File: config.mk
export PLATFORM = asap7
export DESIGN_NAME = product_bcd_converter_flat
export DESIGN_NICKNAME = d
export VERILOG_FILES = /design/src/rtl/product_bcd_converter_pkg.sv /design/src/rtl/product_bcd_converter_if.sv /design/src/rtl/product_bcd_converter_digit_adjust.sv /design/src/rtl/product_bcd_converter.sv /design/src/flat_wrapper.sv
export SDC_FILE = /design/constraint.sdc
export NUM_CORES = 1
export LEC_CHECK = 0
export BUFFER_PORTS_ARGS = -buffer_cell BUFx2_ASAP7_75t_R
export CAP_MARGIN = 20
export CORE_MARGIN = 1
export CORE_UTILIZATION = 35
export CORNER = WC
export DETAILED_ROUTE_END_ITERATION = 16
export PLACE_DENSITY = 0.6
export SYNTH_ARGS = -nofsm -noshare
export SYNTH_HDL_FRONTEND = slang
export SYNTH_HIERARCHICAL = 1
export SYNTH_MINIMUM_KEEP_SIZE = 0
export SYNTH_SLANG_ARGS = --single-unit
File: constraint.sdc
# times in ps, capacitances in fF
create_clock -name clk -period 445 [get_ports clk]
set_input_delay 22.25 -clock clk [delete_from_list [all_inputs] [get_ports clk]]
set_output_delay 22.25 -clock clk [all_outputs]
set_load 2 [all_outputs]
File: src/rtl/product_bcd_converter_pkg.sv
// Shared types and helpers for the product binary-to-BCD converter.
// Holds the FSM state encoding, the BCD digit width and elaboration-time sizing helpers.
package product_bcd_pkg;

  typedef enum logic [1:0] {IDLE, SHIFT, DONE} bcd_state_t;

  localparam int unsigned BCD_DIGIT_W = 4;

  // A 1-bit input still needs a 1-bit counter.
  function automatic int unsigned cnt_width(input int unsigned w);
    return (w < 2) ? 1 : $clog2(w);
  endfunction

  function automatic longint unsigned pow10(input int unsigned n);
    longint unsigned p;
    p = 64'd1;
    for (int unsigned i = 0; i < n; i++) begin
      p = p * 64'd10;
    end
    return p;
  endfunction

endpackage

File: src/rtl/product_bcd_converter_if.sv
// Start/busy/done handshake and data bus between the multiplier side and the BCD converter.
// The master issues start/bin; the slave returns the packed BCD result and status.
interface product_bcd_converter_if #(
  parameter int unsigned WIDTH  = 16,
  parameter int unsigned DIGITS = 5
);
  logic                start;
  logic [WIDTH-1:0]    bin;
  logic [4*DIGITS-1:0] bcd;
  logic                busy;
  logic                done;

  modport master (output start, output bin, input bcd, input busy, input done);
  modport slave  (input start, input bin, output bcd, output busy, output done);
endinterface

File: src/rtl/product_bcd_converter_digit_adjust.sv
// Double-dabble correction for one BCD digit: add 3 when the digit is 5 or more,
// so the following left shift carries correctly into the next decimal digit.
module bcd_digit_adjust
  import product_bcd_pkg::*;
(
  input  logic [BCD_DIGIT_W-1:0] i_digit,
  output logic [BCD_DIGIT_W-1:0] o_digit
);

  assign o_digit = (i_digit >= BCD_DIGIT_W'(5)) ? i_digit + BCD_DIGIT_W'(3) : i_digit;

endmodule

File: src/rtl/product_bcd_converter.sv
// Sequential shift-and-add-3 binary-to-BCD converter, one input bit per clock.
// bcd only updates on the completing edge so the display never shows partial digits.
module product_bcd_converter
  import product_bcd_pkg::*;
#(
  parameter int unsigned WIDTH  = 16,
  parameter int unsigned DIGITS = 5
) (
  input  logic                    clk,
  input  logic                    reset,
  product_bcd_converter_if.slave  bus
);

  localparam int unsigned BCD_W = BCD_DIGIT_W * DIGITS;
  localparam int unsigned CNT_W = cnt_width(WIDTH);
  localparam logic [CNT_W-1:0] CNT_LAST = CNT_W'(WIDTH - 1);

  if (!(pow10(DIGITS) > ((64'd1 << WIDTH) - 64'd1))) begin : g_size_check
    $error("product_bcd_converter: DIGITS=%0d cannot hold a %0d-bit value", DIGITS, WIDTH);
  end

  bcd_state_t       r_state;
  logic [WIDTH-1:0] r_bin;
  logic [BCD_W-1:0] r_scratch;
  logic [BCD_W-1:0] r_bcd;
  logic [CNT_W-1:0] r_cnt;
  logic             r_busy;
  logic             r_done;

  logic [BCD_W-1:0] w_adj;
  logic [BCD_W-1:0] w_scratch_nxt;

  for (genvar g = 0; g < DIGITS; g++) begin : g_adj
    bcd_digit_adjust u_adj (
      .i_digit (r_scratch[g*BCD_DIGIT_W +: BCD_DIGIT_W]),
      .o_digit (w_adj[g*BCD_DIGIT_W +: BCD_DIGIT_W])
    );
  end

  // Adjust first, then shift the binary MSB into the scratch LSB.
  assign w_scratch_nxt = {w_adj[BCD_W-2:0], r_bin[WIDTH-1]};

  always_ff @(posedge clk) begin
    if (reset) begin
      r_state   <= IDLE;
      r_bin     <= '0;
      r_scratch <= '0;
      r_bcd     <= '0;
      r_cnt     <= '0;
      r_busy    <= 1'b0;
      r_done    <= 1'b0;
    end else begin
      case (r_state)
        IDLE: begin
          r_done <= 1'b0;
          if (bus.start) begin
            r_bin     <= bus.bin;
            r_scratch <= '0;
            r_cnt     <= '0;
            r_busy    <= 1'b1;
            r_state   <= SHIFT;
          end else begin
            r_busy <= 1'b0;
          end
        end
        SHIFT: begin
          r_scratch <= w_scratch_nxt;
          r_bin     <= {r_bin[WIDTH-2:0], 1'b0};
          r_cnt     <= r_cnt + 1'b1;
          if (r_cnt == CNT_LAST) begin
            r_bcd   <= w_scratch_nxt;
            r_done  <= 1'b1;
            r_state <= DONE;
          end
        end
        DONE: begin
          r_done  <= 1'b0;
          r_busy  <= 1'b0;
          r_state <= IDLE;
        end
        default: begin
          r_state <= IDLE;
        end
      endcase
    end
  end

  assign bus.bcd  = r_bcd;
  assign bus.busy = r_busy;
  assign bus.done = r_done;

endmodule

File: src/flat_wrapper.sv
// flat-port wrapper written by rule: the top's interface ports become plain ports
module product_bcd_converter_flat import product_bcd_pkg::*;
#(
  parameter int unsigned WIDTH  = 16,
  parameter int unsigned DIGITS = 5
)
  (clk, reset, bus_start, bus_bin, bus_bcd, bus_busy, bus_done);
  product_bcd_converter_if #(.WIDTH(WIDTH), .DIGITS(DIGITS)) bus_i ();
  input  logic clk;
  input  logic reset;
  input wire logic [$bits(bus_i.start)-1:0] bus_start;
  input wire logic [$bits(bus_i.bin)-1:0] bus_bin;
  output wire logic [$bits(bus_i.bcd)-1:0] bus_bcd;
  output wire logic [$bits(bus_i.busy)-1:0] bus_busy;
  output wire logic [$bits(bus_i.done)-1:0] bus_done;
  assign bus_i.start = bus_start;
  assign bus_i.bin = bus_bin;
  assign bus_bcd = bus_i.bcd;
  assign bus_busy = bus_i.busy;
  assign bus_done = bus_i.done;
  product_bcd_converter #(.WIDTH(WIDTH), .DIGITS(DIGITS)) u_core (.clk(clk), .reset(reset), .bus(bus_i));
endmodule
# Word-level counts from Yosys, hierarchy flattened
# Index checks and enable logic that the tools add are counted.
# totals
reg_bits	64
inputBits	19
out_inout_bits	22
word_cells	50
# op_classes
add_sub_neg	6
magnitude_cmp	5
n_eq_ne	5
muxes	18
reduce_logical	9
# op_table
op	count
$pmux 20 s2	1
$pmux 16 s2	1
$ge 4x3->1 const B	5
$mux 20	1
$mux 4	5
$add 4x2->4 const B	4
$mux 16	1
$pmux 4 s2	1
$reduce_and 2->1	4
$reduce_bool 2->1	3
$add 4x1->4 const B	1
$eq 4x4->1 const B	1
$mux 2	2
$pmux 1 s2	2
$pmux 2 s2	1
$add 3x2->3 const B	1
$mux 3	1
$eq 2x1->1 const B	1
$eq 2x2->1 const B	1
$logic_not 2->1	1
$mux 1	2
$ne 2x1->1 const B	1
$ne 2x2->1 const B	1
$reduce_or 2->1	1

# Longest topological paths before layout
# logic_depth
word_depth	4
mapped_depth	7
mapped_depth_nobuf	5

# By module
# The synthesis kept the hierarchy.
# by_module_without_submodules
module	n_inst	cells_each	area_each_um2	seq_area_each_um2
product_bcd_converter	1	310	41.451	18.662
bcd_digit_adjust	5	13	1.283	0.000

# Worst setup path after synthesis
# Ideal clock, no wire load.
# synth_path
path_kind	reg-to-reg
startpoint	reg u_core.r_cnt[0]
endpoint	reg u_core.r_bcd[2], in the netlist u_core/bus.bcd[2]
setup_time_ps	27.3
arrival_ps	357.4
t_required_ps	417.7
slack_ps	60.3
path_stages_with_launch	8
path_buffers	3
period_less_slack_ps	384.7
cell_sequence	DFFHQNx1 -> OR3x1 -> OR4x1 -> BUFx6f -> BUFx12f -> NAND2x1 -> OA211x2 -> BUFx3
# synth_between
elab_chain_len	2
# synth_lines
item	line_no	text
start: declaration	product_bcd_converter.sv:26	logic [CNT_W-1:0] r_cnt;
start signal: assignment	product_bcd_converter.sv:69	r_cnt <= r_cnt + 1'b1;
$eq 4x4->1	product_bcd_converter.sv:70	if (r_cnt == CNT_LAST) begin
$reduce_and 2->1 (no line)	--	
end signal: assignment	product_bcd_converter.sv:71	r_bcd <= w_scratch_nxt;
end: declaration	product_bcd_converter.sv:25	logic [BCD_W-1:0] r_bcd;
# Every way passes these cells.
# A chain may end at the register's enable or synchronous reset.

# Worst setup path in the final report
# layout_path
startpoint	reg u_core.r_cnt[0]
endpoint	reg u_core.r_bcd[5], in the netlist u_core/bus.bcd[5]
# Same word-level chain as after synthesis.

==> metrics.txt <==
# IOs=41; worst setup timing slack at the placement stage=54.5 ps; Die ar.=187 um^2; required time at the worst-slack endpoint=514 ps; worst setup path category=reg -> reg; finished layout cell area=52.0 um^2; VDD IR max=1390 uV; worst hold slack after final layout=3.46 ps; initial standard-cell utilization of the core=0.362; number of nets at the end of the flow=417; DRC violation count after routing=0; grt ovf=0; TritonCTS clock tree=done; hold depth=4; worst slew slack as a fraction of its limit=0.404; number of buffers inserted by hold repair at cts=27; Detailed Place HPWL=489 um; unrepaired setup endpoints after global routing=false; final worst clock skew=5.84 ps; result of the run=finished, final reports clean; WP data arrival=470 ps; wire length of the first global-routing pass=1270 um; WL per Instance=1.55 um; Final period util=0.901; overall die height=13.7 um; number of core rows=42; final slew viol count=0; Placed Area=48.2 um^2; summed instance area of the synthesized netlist=47.6 um^2; root buffer cell=BUFx4_ASAP7_75t_R; DRT antenna net count=0; kind of start point of the critical path=flip-flop; measured slew at the worst slew-check pin=191 ps; area added between synthesis and finish=9.19%; final RePlAce weighted congestion=0.508; sum of negative setup slack=0 ps; via count of the first global-routing pass=2921; Max Cap Viol=0; endpoint type of the worst setup path=flip-flop; final setup violating endpoints=0; net count after synthesis=392; Antenna Diode Count=0; Mapped Avg Cell Area=0.128 um^2; combined global-route utilization of all metal layers=0.0529; maximum frequency from static timing analysis=2490 MHz; insertion delay of the later-clocked pin in the worst-skew pair=90 ps; proportion of layout cells with a drive suffix above 1=0.409; total length of routed wires=757 um; floorplan core area=132 um^2; P_leak=645 nW; clock transition at the register clock pins on the worst setup and hold paths after CTS=30 ps; Max clock buf depth=2; final worst-path setup slack=44.0 ps; number of hold violations in the final report=0; count of vias placed by the detailed router=3073; Port Buf Inserts=40; worst-path maximum fanout=37; starting DRC count in detailed routing=102; maximum number of pins on one net before global-route repair=45; Yosys Warn Count=38; clock net sink count=64; postcts setup bufs=0; Num CTS Buffers=9; CTS H-tree lvls=3; number of optimization iterations in the first detailed-route pass=4; areal power density over the cells=4980 mW/mm^2; x dimension of the die=13.7 um; Min-Delay Path Class=in -> reg; gate count after technology mapping=373; Avg Vias per Cell=6.31; worst r2r path cells=5; clock period minus worst slack=401 ps; number of gates resized after CTS=0
## through the flow
step / util / power (mW) / instances
floorplan: - / 0.164 / 373
global placement: 0.366 / 0.169 / 441
detailed placement: 0.366 / 0.169 / 441
CTS: 0.393 / 0.260 / 484
global route: 0.395 / 0.266 / 487
finish: 0.395 / 0.259 / 487
## cells in the final DEF, fill, tap and decap left out, types with 4 or more instances in the layout
cell	instances
XOR2x2_ASAP7_75t_R	4
NOR2x1_ASAP7_75t_R	18
NAND2x1_ASAP7_75t_R	36
OAI21x1_ASAP7_75t_R	6
AO32x1_ASAP7_75t_R	21
DFFHQNx1_ASAP7_75t_R	64
OA211x2_ASAP7_75t_R	30
OR3x1_ASAP7_75t_R	4
AOI221x1_ASAP7_75t_R	15
AO21x1_ASAP7_75t_R	7
OA21x2_ASAP7_75t_R	25
AOI21x1_ASAP7_75t_R	6
BUFx2_ASAP7_75t_R	77
AO21x2_ASAP7_75t_R	5
BUFx4_ASAP7_75t_R	9
INVx2_ASAP7_75t_R	5
INVx1_ASAP7_75t_R	55
## flip-flops by register name (all words and copies together), names as in the netlist
signal and count:
u_core/r_bin 16, u_core/bus.done 1, u_core/r_cnt 4, u_core/r_scratch 20, u_core/r_state 2, u_core/bus.busy 1, u_core/bus.bcd 20
## per-layer routing
metal	track usage	part of all wire	wire [um]	vias up
M1	-	-	-	1278
M2	0.120	0.44	332	1672
M3	0.0968	0.46	348	103
M4	0.0316	0.083	63	20
M5	0.0121	0.018	14	0
M6	0	0	0	0
M7	0	0	0	-
## path summary, 6_finish.rpt
path,slack (ps),endpoint,from
setup / recovery,44,u_core/bus.bcd[5],u_core/r_cnt[0]
hold / removal,3,u_core/r_bin[11],bus_bin[11]
setup reg to reg,44,u_core/bus.bcd[5],u_core/r_cnt[0]
hold reg to reg,90,u_core/r_bin[6],u_core/r_bin[6]
## worst max-delay path, cell delays in order (launching register included)
cell	delay (ps)
DFFHQNx1_ASAP7_75t_R	96
OR3x1_ASAP7_75t_R	65
OR4x1_ASAP7_75t_R	68
BUFx5_ASAP7_75t_R	65
NAND2x1_ASAP7_75t_R	30
OA211x2_ASAP7_75t_R	42
## area by class of cell
class,instances,area [um^2]
fill,641,79.7
multi-input combinational,185,20.7
sequential,64,18.7
timing repair buffer,78,5.92
inverter,60,2.70
tap,84,2.45
clock buffer,14,1.46
clock inverter,2,0.146
## power by group
| part | internal (mW) | total, mW | switching [mW] |
|---|---|---|---|
| Clock | 0.0454 | 0.0920 | 0.0465 |
| Combinational | 0.0122 | 0.0261 | 0.0134 |
| Sequential | 0.138 | 0.141 | 0.00248 |
| Total | 0.196 | 0.259 | 0.0624 |
Power figures use the tool's default switching activity.
